<file path="config.mk">
export PLATFORM = ihp-sg13g2
export DESIGN_NAME = tank_cmd_sched_flat
export DESIGN_NICKNAME = d
export VERILOG_FILES = /design/src/rtl/tank_cmd_pkg.sv /design/src/rtl/tank_cmd_sched_if.sv /design/src/rtl/cmd_fifo.sv /design/src/rtl/tank_cmd_sched.sv /design/src/flat_wrapper.sv
export SDC_FILE = /design/constraint.sdc
export NUM_CORES = 1
export LEC_CHECK = 0
export ABC_AREA = 1
export ABC_CLOCK_PERIOD_IN_PS = 5320
export BUFFER_PORTS_ARGS = -buffer_cell sg13g2_buf_2
export CAP_MARGIN = 20
export CORE_ASPECT_RATIO = 1.25
export CORE_UTILIZATION = 29
export CTS_CLUSTER_DIAMETER = 80
export DETAILED_ROUTE_END_ITERATION = 8
export SLEW_MARGIN = 15
export SYNTH_ARGS = -nofsm -noshare
export SYNTH_HDL_FRONTEND = slang
export SYNTH_SLANG_ARGS = --single-unit
</file>
<file path="constraint.sdc">
create_clock -name clk -period 5.32 [get_ports clk]
set_input_delay 1.596 -clock clk [delete_from_list [all_inputs] [get_ports clk]]
set_output_delay 1.596 -clock clk [all_outputs]
set_load 0.02 [all_outputs]
</file>
<file path="src/rtl/tank_cmd_pkg.sv">
// Shared command codes and repeat-FSM states for the tank command path.
// The game engine decoder uses the same definitions.
package tank_cmd_pkg;

    localparam logic [2:0] CmdUp    = 3'd0;
    localparam logic [2:0] CmdDown  = 3'd1;
    localparam logic [2:0] CmdLeft  = 3'd2;
    localparam logic [2:0] CmdRight = 3'd3;
    localparam logic [2:0] CmdFire  = 3'd4;

    typedef enum logic [1:0] {
        StIdle,
        StHold,
        StRepeat
    } rep_state_e;

    // Lowest set bit wins when several press pulses coincide.
    function automatic logic [1:0] first_dir(input logic [3:0] pulse);
        if (pulse[0]) begin
            return 2'd0;
        end else if (pulse[1]) begin
            return 2'd1;
        end else if (pulse[2]) begin
            return 2'd2;
        end else begin
            return 2'd3;
        end
    endfunction

endpackage

</file>
<file path="src/rtl/tank_cmd_sched_if.sv">
// Command stream handshake between the scheduler (master) and the game engine (slave).
interface tank_cmd_sched_if;

    logic       cmd_valid;
    logic       cmd_ready;
    logic [2:0] cmd_code;

    modport master (
        output cmd_valid,
        output cmd_code,
        input  cmd_ready
    );

    modport slave (
        input  cmd_valid,
        input  cmd_code,
        output cmd_ready
    );

endinterface

</file>
<file path="src/rtl/cmd_fifo.sv">
// Small synchronous command FIFO; a push on a full FIFO is accepted when a pop
// happens in the same cycle. Read data reads as zero while empty.
module cmd_fifo #(
    parameter int unsigned DEPTH = 4
) (
    input  logic                     clk,
    input  logic                     rst_n,
    input  logic                     push,
    input  logic [2:0]               push_data,
    input  logic                     pop,
    output logic [2:0]               pop_data,
    output logic                     full,
    output logic                     empty,
    output logic [$clog2(DEPTH):0]   count
);

    localparam int unsigned PtrW = $clog2(DEPTH);

    logic [2:0]      mem_q [DEPTH];
    logic [PtrW-1:0] wr_q, wr_d;
    logic [PtrW-1:0] rd_q, rd_d;
    logic [PtrW:0]   count_q, count_d;
    logic            do_push;
    logic            do_pop;

    assign empty    = (count_q == '0);
    assign full     = (count_q == (PtrW+1)'(DEPTH));
    assign count    = count_q;
    assign pop_data = empty ? 3'd0 : mem_q[rd_q];

    assign do_pop  = pop && !empty;
    assign do_push = push && (!full || do_pop);

    always_comb begin
        wr_d    = wr_q;
        rd_d    = rd_q;
        count_d = count_q;
        if (do_push) begin
            wr_d = wr_q + 1'b1;
        end
        if (do_pop) begin
            rd_d = rd_q + 1'b1;
        end
        case ({do_push, do_pop})
            2'b10:   count_d = count_q + 1'b1;
            2'b01:   count_d = count_q - 1'b1;
            default: count_d = count_q;
        endcase
    end

    always_ff @(posedge clk or negedge rst_n) begin
        if (!rst_n) begin
            wr_q    <= '0;
            rd_q    <= '0;
            count_q <= '0;
        end else begin
            wr_q    <= wr_d;
            rd_q    <= rd_d;
            count_q <= count_d;
        end
    end

    // Storage needs no reset: occupancy alone decides what is visible.
    always_ff @(posedge clk) begin
        if (do_push) begin
            mem_q[wr_q] <= push_data;
        end
    end

endmodule

</file>
<file path="src/rtl/tank_cmd_sched.sv">
// Turns debounced direction/fire inputs into a buffered stream of game commands,
// with direction auto-repeat, fire cooldown and a one-entry collision buffer.
module tank_cmd_sched
    import tank_cmd_pkg::*;
#(
    parameter int unsigned REPEAT_DELAY  = 25_000_000,
    parameter int unsigned REPEAT_RATE   = 10_000_000,
    parameter int unsigned FIRE_COOLDOWN = 50_000_000,
    parameter int unsigned FIFO_DEPTH    = 4
) (
    input  logic                          clk,
    input  logic                          RSTN,
    input  logic [3:0]                    dir_level,
    input  logic [3:0]                    dir_pulse,
    input  logic                          fire_pulse,
    input  logic                          pause,
    tank_cmd_sched_if.master              cmd,
    output logic [$clog2(FIFO_DEPTH):0]   fifo_count,
    output logic                          overflow,
    output logic                          fire_blocked
);

    localparam int unsigned MaxCnt = (REPEAT_DELAY > REPEAT_RATE) ? REPEAT_DELAY : REPEAT_RATE;
    localparam int unsigned RcntW  = $clog2(MaxCnt);
    localparam int unsigned CoolW  = $clog2(FIRE_COOLDOWN + 1);

    rep_state_e       state_q, state_d;
    logic [1:0]       trk_q, trk_d;
    logic [RcntW-1:0] rcnt_q, rcnt_d;
    logic [CoolW-1:0] cool_q, cool_d;
    logic             pend_valid_q, pend_valid_d;
    logic [2:0]       pend_code_q, pend_code_d;
    logic             overflow_q, overflow_d;

    logic             dir_ev;
    logic [2:0]       dir_code;
    logic             fire_ev;
    logic             push;
    logic [2:0]       push_code;
    logic             pop;
    logic             fifo_full;
    logic             fifo_empty;
    logic [2:0]       head_code;

    // Repeat FSM: press pulses always retarget; release drops back to idle.
    always_comb begin
        state_d  = state_q;
        trk_d    = trk_q;
        rcnt_d   = rcnt_q;
        dir_ev   = 1'b0;
        dir_code = {1'b0, trk_q};
        if (pause) begin
            state_d = StIdle;
            rcnt_d  = '0;
        end else if (|dir_pulse) begin
            dir_ev   = 1'b1;
            dir_code = {1'b0, first_dir(dir_pulse)};
            trk_d    = first_dir(dir_pulse);
            state_d  = StHold;
            rcnt_d   = '0;
        end else if (state_q != StIdle && !dir_level[trk_q]) begin
            state_d = StIdle;
            rcnt_d  = '0;
        end else begin
            case (state_q)
                StHold: begin
                    if (rcnt_q == RcntW'(REPEAT_DELAY - 1)) begin
                        dir_ev  = 1'b1;
                        state_d = StRepeat;
                        rcnt_d  = '0;
                    end else begin
                        rcnt_d = rcnt_q + 1'b1;
                    end
                end
                StRepeat: begin
                    if (rcnt_q == RcntW'(REPEAT_RATE - 1)) begin
                        dir_ev = 1'b1;
                        rcnt_d = '0;
                    end else begin
                        rcnt_d = rcnt_q + 1'b1;
                    end
                end
                default: begin
                    rcnt_d = '0;
                end
            endcase
        end
    end

    // Cooldown keeps running through pause; the load happens even if the FIFO drops the write.
    always_comb begin
        fire_ev = fire_pulse && !pause && (cool_q == '0);
        if (fire_ev) begin
            cool_d = CoolW'(FIRE_COOLDOWN);
        end else if (cool_q != '0) begin
            cool_d = cool_q - 1'b1;
        end else begin
            cool_d = cool_q;
        end
    end

    // One FIFO write per cycle: FIRE, then pending, then a fresh direction event.
    always_comb begin
        push         = 1'b0;
        push_code    = CmdUp;
        pend_valid_d = pend_valid_q;
        pend_code_d  = pend_code_q;
        if (pause) begin
            pend_valid_d = 1'b0;
        end else if (fire_ev) begin
            push      = 1'b1;
            push_code = CmdFire;
            if (dir_ev) begin
                pend_valid_d = 1'b1;
                pend_code_d  = dir_code;
            end
        end else if (pend_valid_q) begin
            push         = 1'b1;
            push_code    = pend_code_q;
            pend_valid_d = dir_ev;
            if (dir_ev) begin
                pend_code_d = dir_code;
            end
        end else if (dir_ev) begin
            push      = 1'b1;
            push_code = dir_code;
        end
    end

    assign cmd.cmd_valid = !fifo_empty && !pause;
    assign cmd.cmd_code  = head_code;
    assign pop           = cmd.cmd_valid && cmd.cmd_ready;
    assign overflow_d    = overflow_q || (push && fifo_full && !pop);
    assign overflow      = overflow_q;
    assign fire_blocked  = (cool_q != '0);

    always_ff @(posedge clk or negedge RSTN) begin
        if (!RSTN) begin
            state_q      <= StIdle;
            trk_q        <= 2'd0;
            rcnt_q       <= '0;
            cool_q       <= '0;
            pend_valid_q <= 1'b0;
            pend_code_q  <= 3'd0;
            overflow_q   <= 1'b0;
        end else begin
            state_q      <= state_d;
            trk_q        <= trk_d;
            rcnt_q       <= rcnt_d;
            cool_q       <= cool_d;
            pend_valid_q <= pend_valid_d;
            pend_code_q  <= pend_code_d;
            overflow_q   <= overflow_d;
        end
    end

    cmd_fifo #(
        .DEPTH (FIFO_DEPTH)
    ) u_fifo (
        .clk       (clk),
        .rst_n     (RSTN),
        .push      (push),
        .push_data (push_code),
        .pop       (pop),
        .pop_data  (head_code),
        .full      (fifo_full),
        .empty     (fifo_empty),
        .count     (fifo_count)
    );

endmodule

</file>
<file path="src/flat_wrapper.sv">
// flat-port wrapper written by rule: the top's interface ports become plain ports
module tank_cmd_sched_flat import tank_cmd_pkg::*;
#(
    parameter int unsigned REPEAT_DELAY  = 25_000_000,
    parameter int unsigned REPEAT_RATE   = 10_000_000,
    parameter int unsigned FIRE_COOLDOWN = 50_000_000,
    parameter int unsigned FIFO_DEPTH    = 4
)
  (clk, RSTN, dir_level, dir_pulse, fire_pulse, pause, fifo_count, overflow, fire_blocked, cmd_cmd_valid, cmd_cmd_code, cmd_cmd_ready);
  tank_cmd_sched_if cmd_i ();
  input  logic clk;
  input  logic RSTN;
  input  logic [3:0] dir_level;
  input  logic [3:0] dir_pulse;
  input  logic fire_pulse;
  input  logic pause;
  output logic [$clog2(FIFO_DEPTH):0] fifo_count;
  output logic overflow;
  output logic fire_blocked;
  output wire logic [$bits(cmd_i.cmd_valid)-1:0] cmd_cmd_valid;
  output wire logic [$bits(cmd_i.cmd_code)-1:0] cmd_cmd_code;
  input wire logic [$bits(cmd_i.cmd_ready)-1:0] cmd_cmd_ready;
  assign cmd_cmd_valid = cmd_i.cmd_valid;
  assign cmd_cmd_code = cmd_i.cmd_code;
  assign cmd_i.cmd_ready = cmd_cmd_ready;
  tank_cmd_sched #(.REPEAT_DELAY(REPEAT_DELAY), .REPEAT_RATE(REPEAT_RATE), .FIRE_COOLDOWN(FIRE_COOLDOWN), .FIFO_DEPTH(FIFO_DEPTH)) u_core (.clk(clk), .RSTN(RSTN), .dir_level(dir_level), .dir_pulse(dir_pulse), .fire_pulse(fire_pulse), .pause(pause), .cmd(cmd_i), .fifo_count(fifo_count), .overflow(overflow), .fire_blocked(fire_blocked));
endmodule
</file>
==> flow_summary_export.csv, run 1 <==
group,metric,value,unit
clocking,cts_buffers,17,
logic_synthesis,yosys.area.top_type_share,54.7,%
floorplan,core,23500,um^2
detailed_routing,detail_route.wl_per_cell,21.6,um
timing,finalWorstSetupSlack,1800,ps
critical_path,cp.arrival,1930,ps
clocking,clk_path_buf_depth,2,
timing,fmax,284,MHz
logic_synthesis,seq_area_frac_synth,54.7,%
layout,drive_gt1_share,11.4,%
logic_synthesis,synth-seq-cells,78,
timing,rsz0062_at_grt,"false",
layout,instances_no_fill,525,
clocking,cts-root-buf,"buf_8",
critical_path,worstRegToRegCells,15,
logic_synthesis,synthTopCellsByArea,"dfrbpq_1, inv_1, nand2_1, nor2_1, o21ai_1",
power_and_ir_drop,power.switching,0.324,mW
power_and_ir_drop,leakagePower,1000,nW
detailed_routing,drcViolationCount,0,
timing,fin_skew,7.06,ps
grt,grt_first_pass_wirelength,18400,um
layout,area_growth,15.8,%
detailed_routing,ant_nets,0,
detailed_routing,drt_iter0_markers,132,
clocking,cts_tree,"done",
clocking,cts_resized,0,
floorplan,die_w,174,um
placement,port_buffers,21,
logic_synthesis,ys_types,25,
detailed_routing,drt_pre_antenna_iters,4,
placement,dpl_worst_slack,1850,ps
grt,grtUsageTotal,4.46,%
detailed_routing,wl,11300,um
floorplan,ios,22,
grt,grt_max_degree,17,
detailed_routing,vias,3133,
grt,grt_pass1_vias,3064,
run_status,status,"finished with violations",
floorplan,die_h,208,um
clocking,clk_latency,300,ps
timing,fin_crit_sh,66.3,%
critical_path,path_max_fanout,6,
power_and_ir_drop,intPower,1.37,mW
min_path,holdPathStages,1,
timing,tightest_slew,346,ps
logic_synthesis,synth_common_cells,"inv_1, dfrbpq_1, nand2_1",
power_and_ir_drop,pwr-share-clk,37.6,%
detailed_routing,wl_metal3,4510,um
timing,hold_violations,0,
detailed_routing,wl_metal4,237,um
floorplan,rows,45,
critical_path,crit_type,"reg2out",
placement,routabilityCongestion,0.476,
critical_path,cp-start-kind,"register",
detailed_routing,metal2Wirelength,6570,um
placement,dp.cells,506,
logic_synthesis,ys.flop_type,"dfrbpq_1",
critical_path,required,3720,ps
timing,drv_fanout,1,
timing,slew_headroom,86.2,%
critical_path,worstSetupEndpointType,"output pin",
floorplan,die_area,36200,um^2
logic_synthesis,syn_area,6980,um^2
floorplan,initial_core_util,29.7,%
logic_synthesis,synth-warning-count,1,
timing,tns,0,ps
timing,setup_viol,0,
logic_synthesis,synth.avg_cell_area,15.0,um^2
layout,nNetsFinal,538,
power_and_ir_drop,finalPower,1.70,mW
logic_synthesis,synth_area_leader_cell,"dfrbpq_1",
power_and_ir_drop,power.share.combinational,10.9,%
power_and_ir_drop,swShare,19.1,%
floorplan,tap_cells,0,
timing,slew_violations,0,
power_and_ir_drop,ir_worst_vdd,3.43,mV
placement,place_hpwl,8910,um
flow_run,drv_cap,0,
grt,antenna_found_initial,0,
run_status,violations,"max-fanout violations",
clocking,path_clk_slew,30,ps
power_and_ir_drop,power.density,210,nW/um^2
grt,grt-ovfl-total,0,
clocking,cts_setup_buffers,0,
clocking,postCtsHoldBufs,0,
layout,final_util,34.4,%
layout,nFillCells,1532,
detailed_routing,avgViaCountPerCell,5.97,
min_path,min_path_type,"reg2reg",
logic_synthesis,synth_most_common_cell,"inv_1",
layout,antenna_cells,0,
power_and_ir_drop,seq_power_share,51.6,%
timing,fin_crit,3520,ps
clocking,htree_levels,4,
logic_synthesis,synthCells,464,
clocking,clock-sinks,78,
==> cells by family (layout without fill, tap and decap cells) <==
group                  count (synthesis)  after routing  share of synthesized area [%]
buffers and inverters                 85            135                           6.71
AO/OA/AOI/OAI                         68             68                           8.94
AND/OR/NAND/NOR                      223            223                           27.6
flip-flops                            78             78                           54.7
XOR/XNOR                               9              9                           1.87
other                                  1             12                          0.104
==> final timing paths <==
| check | start | endpoint | slack (ps) |
|---|---|---|---|
| worst max register to register | u_core.cool_q[0] | u_core.cool_q[21] | 2920 |
| worst min-delay path | u_core.u_fifo.wr_q[0] | u_core.u_fifo.wr_q[0] | 280 |
| max in group asynchronous | RSTN | u_core.rcnt_q[19] | 3270 |
| worst max-delay path | u_core.cool_q[0] | fire_blocked | 1800 |
| min in group asynchronous | RSTN | u_core.trk_q[0] | 1520 |
| worst min register to register | u_core.u_fifo.wr_q[0] | u_core.u_fifo.wr_q[0] | 280 |
==> through the flow <==
stage               instance area (um^2)  hold slack [ps]
finish                              8080              283
global route                        8080              298
CTS                                 8080              287
detailed placement                  7320              277
global placement                    7320              271
floorplan                           7060              260
==> critical path, cell delays in order (launching register included) <==
cell and delay [ps]:
dfrbpq_1 200, nor3_2 130, nand2_2 90, nor2_2 80, nand2_2 70, nor2_2 70
nand2_2 70, nor2_2 90, nand4_1 300, nor3_2 180, nand2_1 200, buf_2 150
==> power groups by stage <==
stage / Combinational [mW] / Clock [mW] / Sequential [mW]
after floorplan: 0.115 / 0 / 0.884
after global placement: 0.182 / 0 / 0.880
after detailed placement: 0.187 / 0 / 0.882
after CTS: 0.188 / 0.650 / 0.875
after global routing: 0.206 / 0.672 / 0.878
final: 0.184 / 0.637 / 0.875
==> placed cells by master (no fill, tap or decap) <==
cell / n
xor2_1: 2
buf_8: 1
inv_2: 2
or2_1: 1
buf_2: 21
nor3_2: 6
a22oi_1: 2
xnor2_1: 7
nand2_2: 7
and2_1: 2
nand3b_1: 2
nor3_1: 27
o21ai_1: 35
inv_1: 84
nor2b_1: 3
nand2b_1: 18
dfrbpq_1: 78
buf_1: 11
nand4_1: 13
a21o_1: 1
nand3_1: 20
nor2_1: 52
nor2_2: 7
a21oi_1: 30
buf_16: 16
nor4_1: 5
tiehi: 12
nand2_1: 60
==> routing by layer <==
| layer | vias up | global-route usage, % | part of all wire [%] |
|---|---|---|---|
| Metal1 | 1675 | - | - |
| Metal2 | 1396 | 12.3 | 58 |
| Metal3 | 62 | 6.35 | 40 |
| Metal4 | 0 | 0 | 2.1 |
| Metal5 | - | 0 | 0 |
==> state kept, by name, indices dropped and copies added (netlist names) <==
name / count
u_core.state_q: 2
u_core.u_fifo.wr_q: 2
u_core.u_fifo.rd_q: 2
u_core.u_fifo.count: 3
u_core.cool_q: 26
u_core.pend_code_q: 2
u_core.pend_valid_q: 1
u_core.u_fifo.mem_q: 12
u_core.trk_q: 2
u_core.overflow: 1
u_core.rcnt_q: 25
==> layout make-up <==
cell class                 count  area (um^2)  share of cell area [%]
sequential                    78         3820                    47.3
multi-input combinational    300         2680                    33.2
clock buffer                  17          749                    9.27
inverter                      84          461                    5.70
timing repair buffer          32          270                    3.34
tie                           12         87.1                    1.08
clock inverter                 2         10.9                   0.135
Note: power is estimated with default switching activity, not from simulation.
==> inputs of run 2 (changes only) <==
--- a/config.mk
+++ b/config.mk
@@ -5,8 +5,8 @@
 export SDC_FILE = /design/constraint.sdc
 export NUM_CORES = 1
 export LEC_CHECK = 0
-export ABC_AREA = 1
-export ABC_CLOCK_PERIOD_IN_PS = 5320
+export ABC_AREA = 0
+export ABC_CLOCK_PERIOD_IN_PS = 3700
 export BUFFER_PORTS_ARGS = -buffer_cell sg13g2_buf_2
 export CAP_MARGIN = 20
 export CORE_ASPECT_RATIO = 1.25
==> constraint.sdc (replaced) <==
create_clock -name clk -period 3.7 [get_ports clk]
set_input_delay 1.11 -clock clk [delete_from_list [all_inputs] [get_ports clk]]
set_output_delay 1.11 -clock clk [all_outputs]
set_load 0.02 [all_outputs]
==> run 2 against run 1 <==
The flow still finishes with violations (max-fanout violations). Synthesized cell count fell by 15%. Die area grew 3.4%. Routed wire length rose by 1.5%. Worst setup slack got worse by 700 ps. Clock skew up 5.6 ps. Hold slack better by 8.9 ps. Register-to-register slack got worse by 1200 ps. Clock-buffer cell count unchanged. Global-route usage about the same. Critical endpoint unchanged. Largest cell class unchanged. Largest power group unchanged.
==> flow_summary_export.csv, run 2 <==
group,metric,value,unit
placement,post_dp_cell_area,7480,um^2
critical_path,worst_path_max_delay_cell,"nand4_1",
logic_synthesis,synth_most_common_cell,"dfrbpq_1",
layout,antenna_cells,0,
logic_synthesis,ys.flop_type,"dfrbpq_1",
detailed_routing,vias,2824,
layout,nNetsFinal,453,
timing,tightest_slew,457,ps
critical_path,path_cells,"nor4_2, nand4_1, nor2_2, inv_1, buf_2",
critical_path,cp.arrival,1500,ps
critical_path,ff2ff_setup_slack,1760,ps
critical_path,required,2590,ps
critical_path,cp-start-kind,"register",
floorplan,die_w,177,um
clocking,cts_setup_buffers,0,
logic_synthesis,synth.avg_cell_area,18.4,um^2
critical_path,worstRegToRegCells,7,
placement,dpl_worst_slack,1100,ps
logic_synthesis,synth-seq-cells,78,
timing,fin_crit,2610,ps
detailed_routing,wl,11500,um
run_status,status,"finished with violations",
detailed_routing,drt_iter0_markers,173,
min_path,min_path_type,"reg2reg",
floorplan,ios,22,
grt,antenna_found_initial,0,
layout,regArea,3820,um^2
timing,fmax,384,MHz
logic_synthesis,synthTopCellsByArea,"dfrbpq_1, nor2_1, mux2_1, xor2_1, xnor2_1",
layout,mostFrequentLayoutCell,"dfrbpq_1",
critical_path,startpoint,"u_core.cool_q[21]",
power_and_ir_drop,finalPower,2.45,mW
logic_synthesis,seq_area_frac_synth,52.6,%
grt,grtUsageTotal,4.43,%
floorplan,tap_cells,0,
layout,reg_top3,"u_core.cool_q: 26 flops, u_core.rcnt_q: 25 flops, u_core.u_fifo.mem_q: 12 flops",
detailed_routing,wl_metal3,4930,um
critical_path,cp_slowest_stage_delay,330,ps
timing,fin_skew,12.6,ps
clocking,clk_latency,300,ps
critical_path,r2r_end,"u_core.u_fifo.mem_q[0][1]",
layout,most-common-layout-cells,"dfrbpq_1, nor2_1, nand2_1, xor2_1, buf_2",
clocking,clk_path_buf_depth,2,
timing,hold_violations,0,
detailed_routing,drcViolationCount,0,
logic_synthesis,synth-warning-count,1,
placement,routabilityCongestion,0.476,
critical_path,crit_buf_inv,2,
timing,setup_viol,0,
timing,fin_crit_sh,70.5,%
detailed_routing,drt_pre_antenna_iters,4,
logic_synthesis,ys_types,35,
clocking,clock-sinks,78,
layout,multi_input_area,3220,um^2
timing,slew_headroom,81.8,%
floorplan,die_area,37400,um^2
clocking,cts-root-buf,"buf_8",
critical_path,worst-path-stages,5,
timing,tns,0,ps
logic_synthesis,synth_common_cells,"dfrbpq_1, nor2_1, nand2_1",
timing,slew_violations,0,
power_and_ir_drop,power.density,297,nW/um^2
timing,finalWorstSetupSlack,1090,ps
flow_run,drv_cap,0,
floorplan,die_h,212,um
detailed_routing,wl_metal4,127,um
layout,design_area,8240,um^2
clocking,cts_resized,0,
floorplan,rows,46,
power_and_ir_drop,leakagePower,1060,nW
layout,area_growth,13.4,%
clocking,htree_levels,4,
layout,final_util,33.6,%
layout,largest_reg_flops,26,
logic_synthesis,synthCells,396,
clocking,postCtsHoldBufs,0,
run_status,violations,"max-fanout violations",
floorplan,core,24500,um^2
logic_synthesis,yosys.area.top_type_share,52.6,%
grt,grt_pass1_vias,2948,
detailed_routing,ant_nets,0,
logic_synthesis,syn_area,7270,um^2
logic_synthesis,synth_area_leader_cell,"dfrbpq_1",
layout,regMostFlops,"u_core.cool_q",
grt,grt_first_pass_wirelength,18600,um
detailed_routing,metal2Wirelength,6440,um
timing,drv_fanout,1,
placement,place_hpwl,8730,um
critical_path,timing.rr.start,"u_core.cool_q[21]",
critical_path,crit_family,"simple AND/OR/NAND/NOR gates",
grt,grt_max_degree,17,
power_and_ir_drop,ir_worst_vdd,3.26,mV
detailed_routing,avgViaCountPerCell,6.42,
timing,rsz0062_at_grt,"false",
layout,drive_gt1_share,12.7,%
placement,port_buffers,21,
grt,grt-ovfl-total,0,
layout,nFillCells,1558,
clocking,cts_tree,"done",
floorplan,initial_core_util,29.6,%
critical_path,worstSetupEndpointType,"output pin",
clocking,path_clk_slew,30,ps
detailed_routing,detail_route.wl_per_cell,26.1,um
critical_path,cp-endpoint,"fire_blocked",
critical_path,path_max_fanout,8,
critical_path,crit_type,"reg2out",
clocking,cts_buffers,17,
-- run 2: changes by cell type in the layout (fill, tap and decap cells not counted), sizes merged, moves of 11 or more --
cell | previous run | this run
mux2 | 0 | 19
nand2 | 67 | 30
o21ai | 35 | 17
a21oi | 30 | 11
nor3 | 33 | 19
xnor2 | 7 | 19
nor2b | 3 | 14
xor2 | 2 | 21
inv | 86 | 14
-- run 2: kinds of logic (layout without fill, tap and decap cells) --
| family | Yosys count | in the layout | synth area share, % |
|---|---|---|---|
| AND/OR/NAND/NOR | 186 | 186 | 24.6 |
| XOR/XNOR | 40 | 40 | 7.99 |
| flip-flops | 78 | 78 | 52.6 |
| other | 1 | 12 | 0.0998 |
| multiplexers | 23 | 23 | 6.84 |
| AO/OA/AOI/OAI | 36 | 36 | 4.97 |
| buffers and inverters | 32 | 65 | 2.99 |
-- run 2: metrics by stage --
step | instances | hold slack [ps]
after floorplan | 407 | 273
after global placement | 421 | 277
after detailed placement | 421 | 286
after CTS | 440 | 295
after global routing | 440 | 307
final | 440 | 292
-- run 2: cell type report --
class                   count  area share [%]
multi-input cells         285            39.1
clock buffers              17            9.09
flip-flops and latches     78            46.4
clock inverters             2           0.132
tie cells                  12            1.06
repair buffers             34            3.46
inverters                  12           0.792
-- run 2: where the power goes --
part	switching, mW	internal, mW	total [mW]
sequential	0.0583	1.23	1.29
clock	0.267	0.648	0.915
combinational	0.104	0.135	0.239
total	0.429	2.02	2.45
-- run 2: worst min path at each step --
stage,slack [ps],cells past startpoint,to,startpoint
after floorplan,270,2,u_core.cool_q[12],u_core.cool_q[12]
after global placement,280,2,u_core.overflow,u_core.overflow
after detailed placement,290,2,u_core.overflow,u_core.overflow
after CTS,300,2,u_core.overflow,u_core.overflow
after global routing,310,2,u_core.overflow,u_core.overflow
final,290,2,u_core.overflow,u_core.overflow
-- run 2: per-layer routing --
layer | vias to the layer above | part of all wire, % | global-route usage [%]
Metal5 | - | 0 | 0
Metal4 | 0 | 1.1 | 0
Metal3 | 31 | 43 | 6.73
Metal2 | 1289 | 56 | 11.5
Metal1 | 1504 | - | -
-- run 2: worst register-to-register path, stage by stage, from the launching register on --
cell      delay [ps]
dfrbpq_1         220
nor4_2           200
nand4_1          330
nor3_2           260
or2_2            170
o21ai_1          230
nor3_2           200
mux2_1           210
==> inputs of run 3 (changes only) <==
--- a/config.mk
+++ b/config.mk
@@ -6,7 +6,7 @@
 export NUM_CORES = 1
 export LEC_CHECK = 0
 export ABC_AREA = 0
-export ABC_CLOCK_PERIOD_IN_PS = 3700
+export ABC_CLOCK_PERIOD_IN_PS = 2300
 export BUFFER_PORTS_ARGS = -buffer_cell sg13g2_buf_2
 export CAP_MARGIN = 20
 export CORE_ASPECT_RATIO = 1.25
==> constraint.sdc (replaced) <==
create_clock -name clk -period 2.3 [get_ports clk]
set_input_delay 0.69 -clock clk [delete_from_list [all_inputs] [get_ports clk]]
set_output_delay 0.69 -clock clk [all_outputs]
set_load 0.02 [all_outputs]
==> run 3 against run 2 <==
The flow still finishes with violations (max-fanout violations). Sequential share of layout area is 0.21 points lower. Via count down 1.2%. Hold slack worse by 12 ps. Routed wire length shrank 0.79%. Clock power is 61% higher. Register-to-register slack got worse by 1300 ps. Global-route usage fell by 0.092 points. Clock skew down 8.5 ps. Flip-flop and latch count unchanged. Non-clock buffer count is 5 higher. Sequential power up 61%. Largest power group unchanged.
==> flow_summary_export.csv, run 3 (synthesis gave the netlist of run 2 again) <==
group,metric,value,unit
floorplan,core,24500,um^2
clocking,postCtsHoldBufs,0,
run_status,violations,"max-fanout violations",
clocking,clock-sinks,78,
power_and_ir_drop,leakagePower,1060,nW
critical_path,cp.arrival,1350,ps
flow_run,drv_cap,0,
placement,place_hpwl,8770,um
detailed_routing,detail_route.wl_per_cell,25.6,um
detailed_routing,drt_pre_antenna_iters,4,
min_path,holdPathStages,2,
clocking,htree_levels,4,
grt,grt_first_pass_wirelength,18300,um
timing,tightest_slew,384,ps
floorplan,rows,46,
critical_path,timing.rr.start,"u_core.cool_q[17]",
layout,regMostFlops,"u_core.cool_q",
critical_path,r2r_end,"u_core.u_fifo.mem_q[1][1]",
min_path,holdPathEnd,"u_core.overflow",
floorplan,die_w,177,um
detailed_routing,drt_iter0_markers,114,
grt,grt_max_degree,17,
clocking,clk_latency,290,ps
floorplan,initial_core_util,29.6,%
power_and_ir_drop,ir_worst_vdd,7.64,mV
timing,setup_viol,0,
timing,rsz0062_at_grt,"false",
grt,grtUsageTotal,4.34,%
detailed_routing,wl,11400,um
floorplan,ios,22,
clocking,clk_path_buf_depth,2,
timing,slew_violations,0,
critical_path,required,1610,ps
layout,most-common-layout-cells,"dfrbpq_1, nor2_1, nand2_1, buf_2, xor2_1",
clocking,cts_buffers,17,
grt,grt_pass1_vias,2902,
run_status,status,"finished with violations",
floorplan,die_area,37400,um^2
floorplan,tap_cells,0,
timing,fmax,490,MHz
layout,nNetsFinal,458,
layout,mostFrequentLayoutCell,"dfrbpq_1",
timing,fin_crit_sh,88.8,%
detailed_routing,ant_nets,0,
layout,final_util,33.7,%
detailed_routing,drcViolationCount,0,
clocking,path_clk_slew,30,ps
layout,drive_gt1_share,12.8,%
power_and_ir_drop,power.density,475,nW/um^2
critical_path,worstSetupEndpointType,"output pin",
timing,fin_skew,4.13,ps
detailed_routing,wl_metal4,178,um
floorplan,die_h,212,um
detailed_routing,avgViaCountPerCell,6.27,
timing,tns,0,ps
layout,area_growth,13.9,%
timing,slew_headroom,84.7,%
layout,antenna_cells,0,
clocking,cts_tree,"done",
detailed_routing,wl_metal3,4900,um
detailed_routing,metal2Wirelength,6330,um
grt,antenna_found_initial,0,
critical_path,crit_type,"reg2out",
critical_path,worstRegToRegCells,10,
layout,reg_top3,"u_core.cool_q: 26 flops, u_core.rcnt_q: 25 flops, u_core.u_fifo.mem_q: 12 flops",
min_path,holdCritStartpoint,"u_core.overflow",
detailed_routing,vias,2791,
critical_path,path_max_fanout,7,
detailed_routing,top_layer_used,"Metal4",
placement,port_buffers,21,
placement,routabilityCongestion,0.466,
clocking,cts-root-buf,"buf_8",
critical_path,ff2ff_setup_slack,490,ps
min_path,min_path_type,"reg2reg",
layout,largest_reg_flops,26,
timing,hold_violations,0,
timing,drv_fanout,1,
grt,grt-ovfl-total,0,
timing,fin_crit,2040,ps
critical_path,cp-start-kind,"register",
[run 3: changes by cell type in the layout (fill, tap and decap cells not counted), sizes merged]
cell	delta
buf	+5
[run 3: report_power, final]
| part | internal [mW] | switching (mW) | total, mW |
|---|---|---|---|
| Sequential | 1.99 | 0.0923 | 2.08 |
| Combinational | 0.218 | 0.168 | 0.386 |
| Clock | 1.04 | 0.427 | 1.47 |
| Total | 3.24 | 0.687 | 3.93 |
[run 3: critical path, stage by stage, from the launching register on]
cell and delay, ps:
dfrbpq_1 220, nor4_2 210, nand3_1 270, nor2_2 210
inv_1 60, buf_2 100
[run 3: worst max-delay path by stage]
| stage | from | endpoint | slack [ps] | depth (start not counted) |
|---|---|---|---|---|
| CTS | u_core.cool_q[0] | fire_blocked | 110 | 5 |
| global route | u_core.cool_q[13] | fire_blocked | 130 | 5 |
| detailed placement | pause | u_core.u_fifo.mem_q[0][2] | 300 | 9 |
| global placement | dir_pulse[0] | u_core.u_fifo.mem_q[1][2] | 330 | 9 |
| finish | u_core.cool_q[13] | fire_blocked | 260 | 5 |
| floorplan | pause | u_core.u_fifo.mem_q[2][2] | 470 | 9 |
[run 3: metrics by stage]
step	total power, mW	area [um^2]	std cells	setup slack, ps	hold slack [ps]
3_5_place_dp	2.48	7500	424	304	273
4_1_cts	3.97	8260	443	107	282
2_1_floorplan	2.36	7350	407	474	273
6_report	3.93	8280	445	259	281
5_1_grt	4.06	8280	445	131	310
3_3_place_gp	2.47	7500	424	333	276
[run 3: layer usage]
layer   vias up  global-route usage [%]
Metal5        -                       0
Metal1     1511                       -
Metal4        0                  0.0838
Metal2     1252                    11.0
Metal3       28                    6.71
[run 3: area by class of cell]
| cell class | instances | area [um^2] |
|---|---|---|
| inverters | 12 | 65.3 |
| clock buffers | 17 | 749 |
| tie cells | 12 | 87.1 |
| fillers | 1561 | 16300 |
| multi-input cells | 285 | 3220 |
| flip-flops and latches | 78 | 3820 |
| repair buffers | 39 | 323 |
| clock inverters | 2 | 10.9 |
[run 3: what timing repair did]
action                                  4_1_cts  5_1_grt
resized for setup                             0        0
endpoints found under the setup margin        0        1
setup buffers                                 0        2
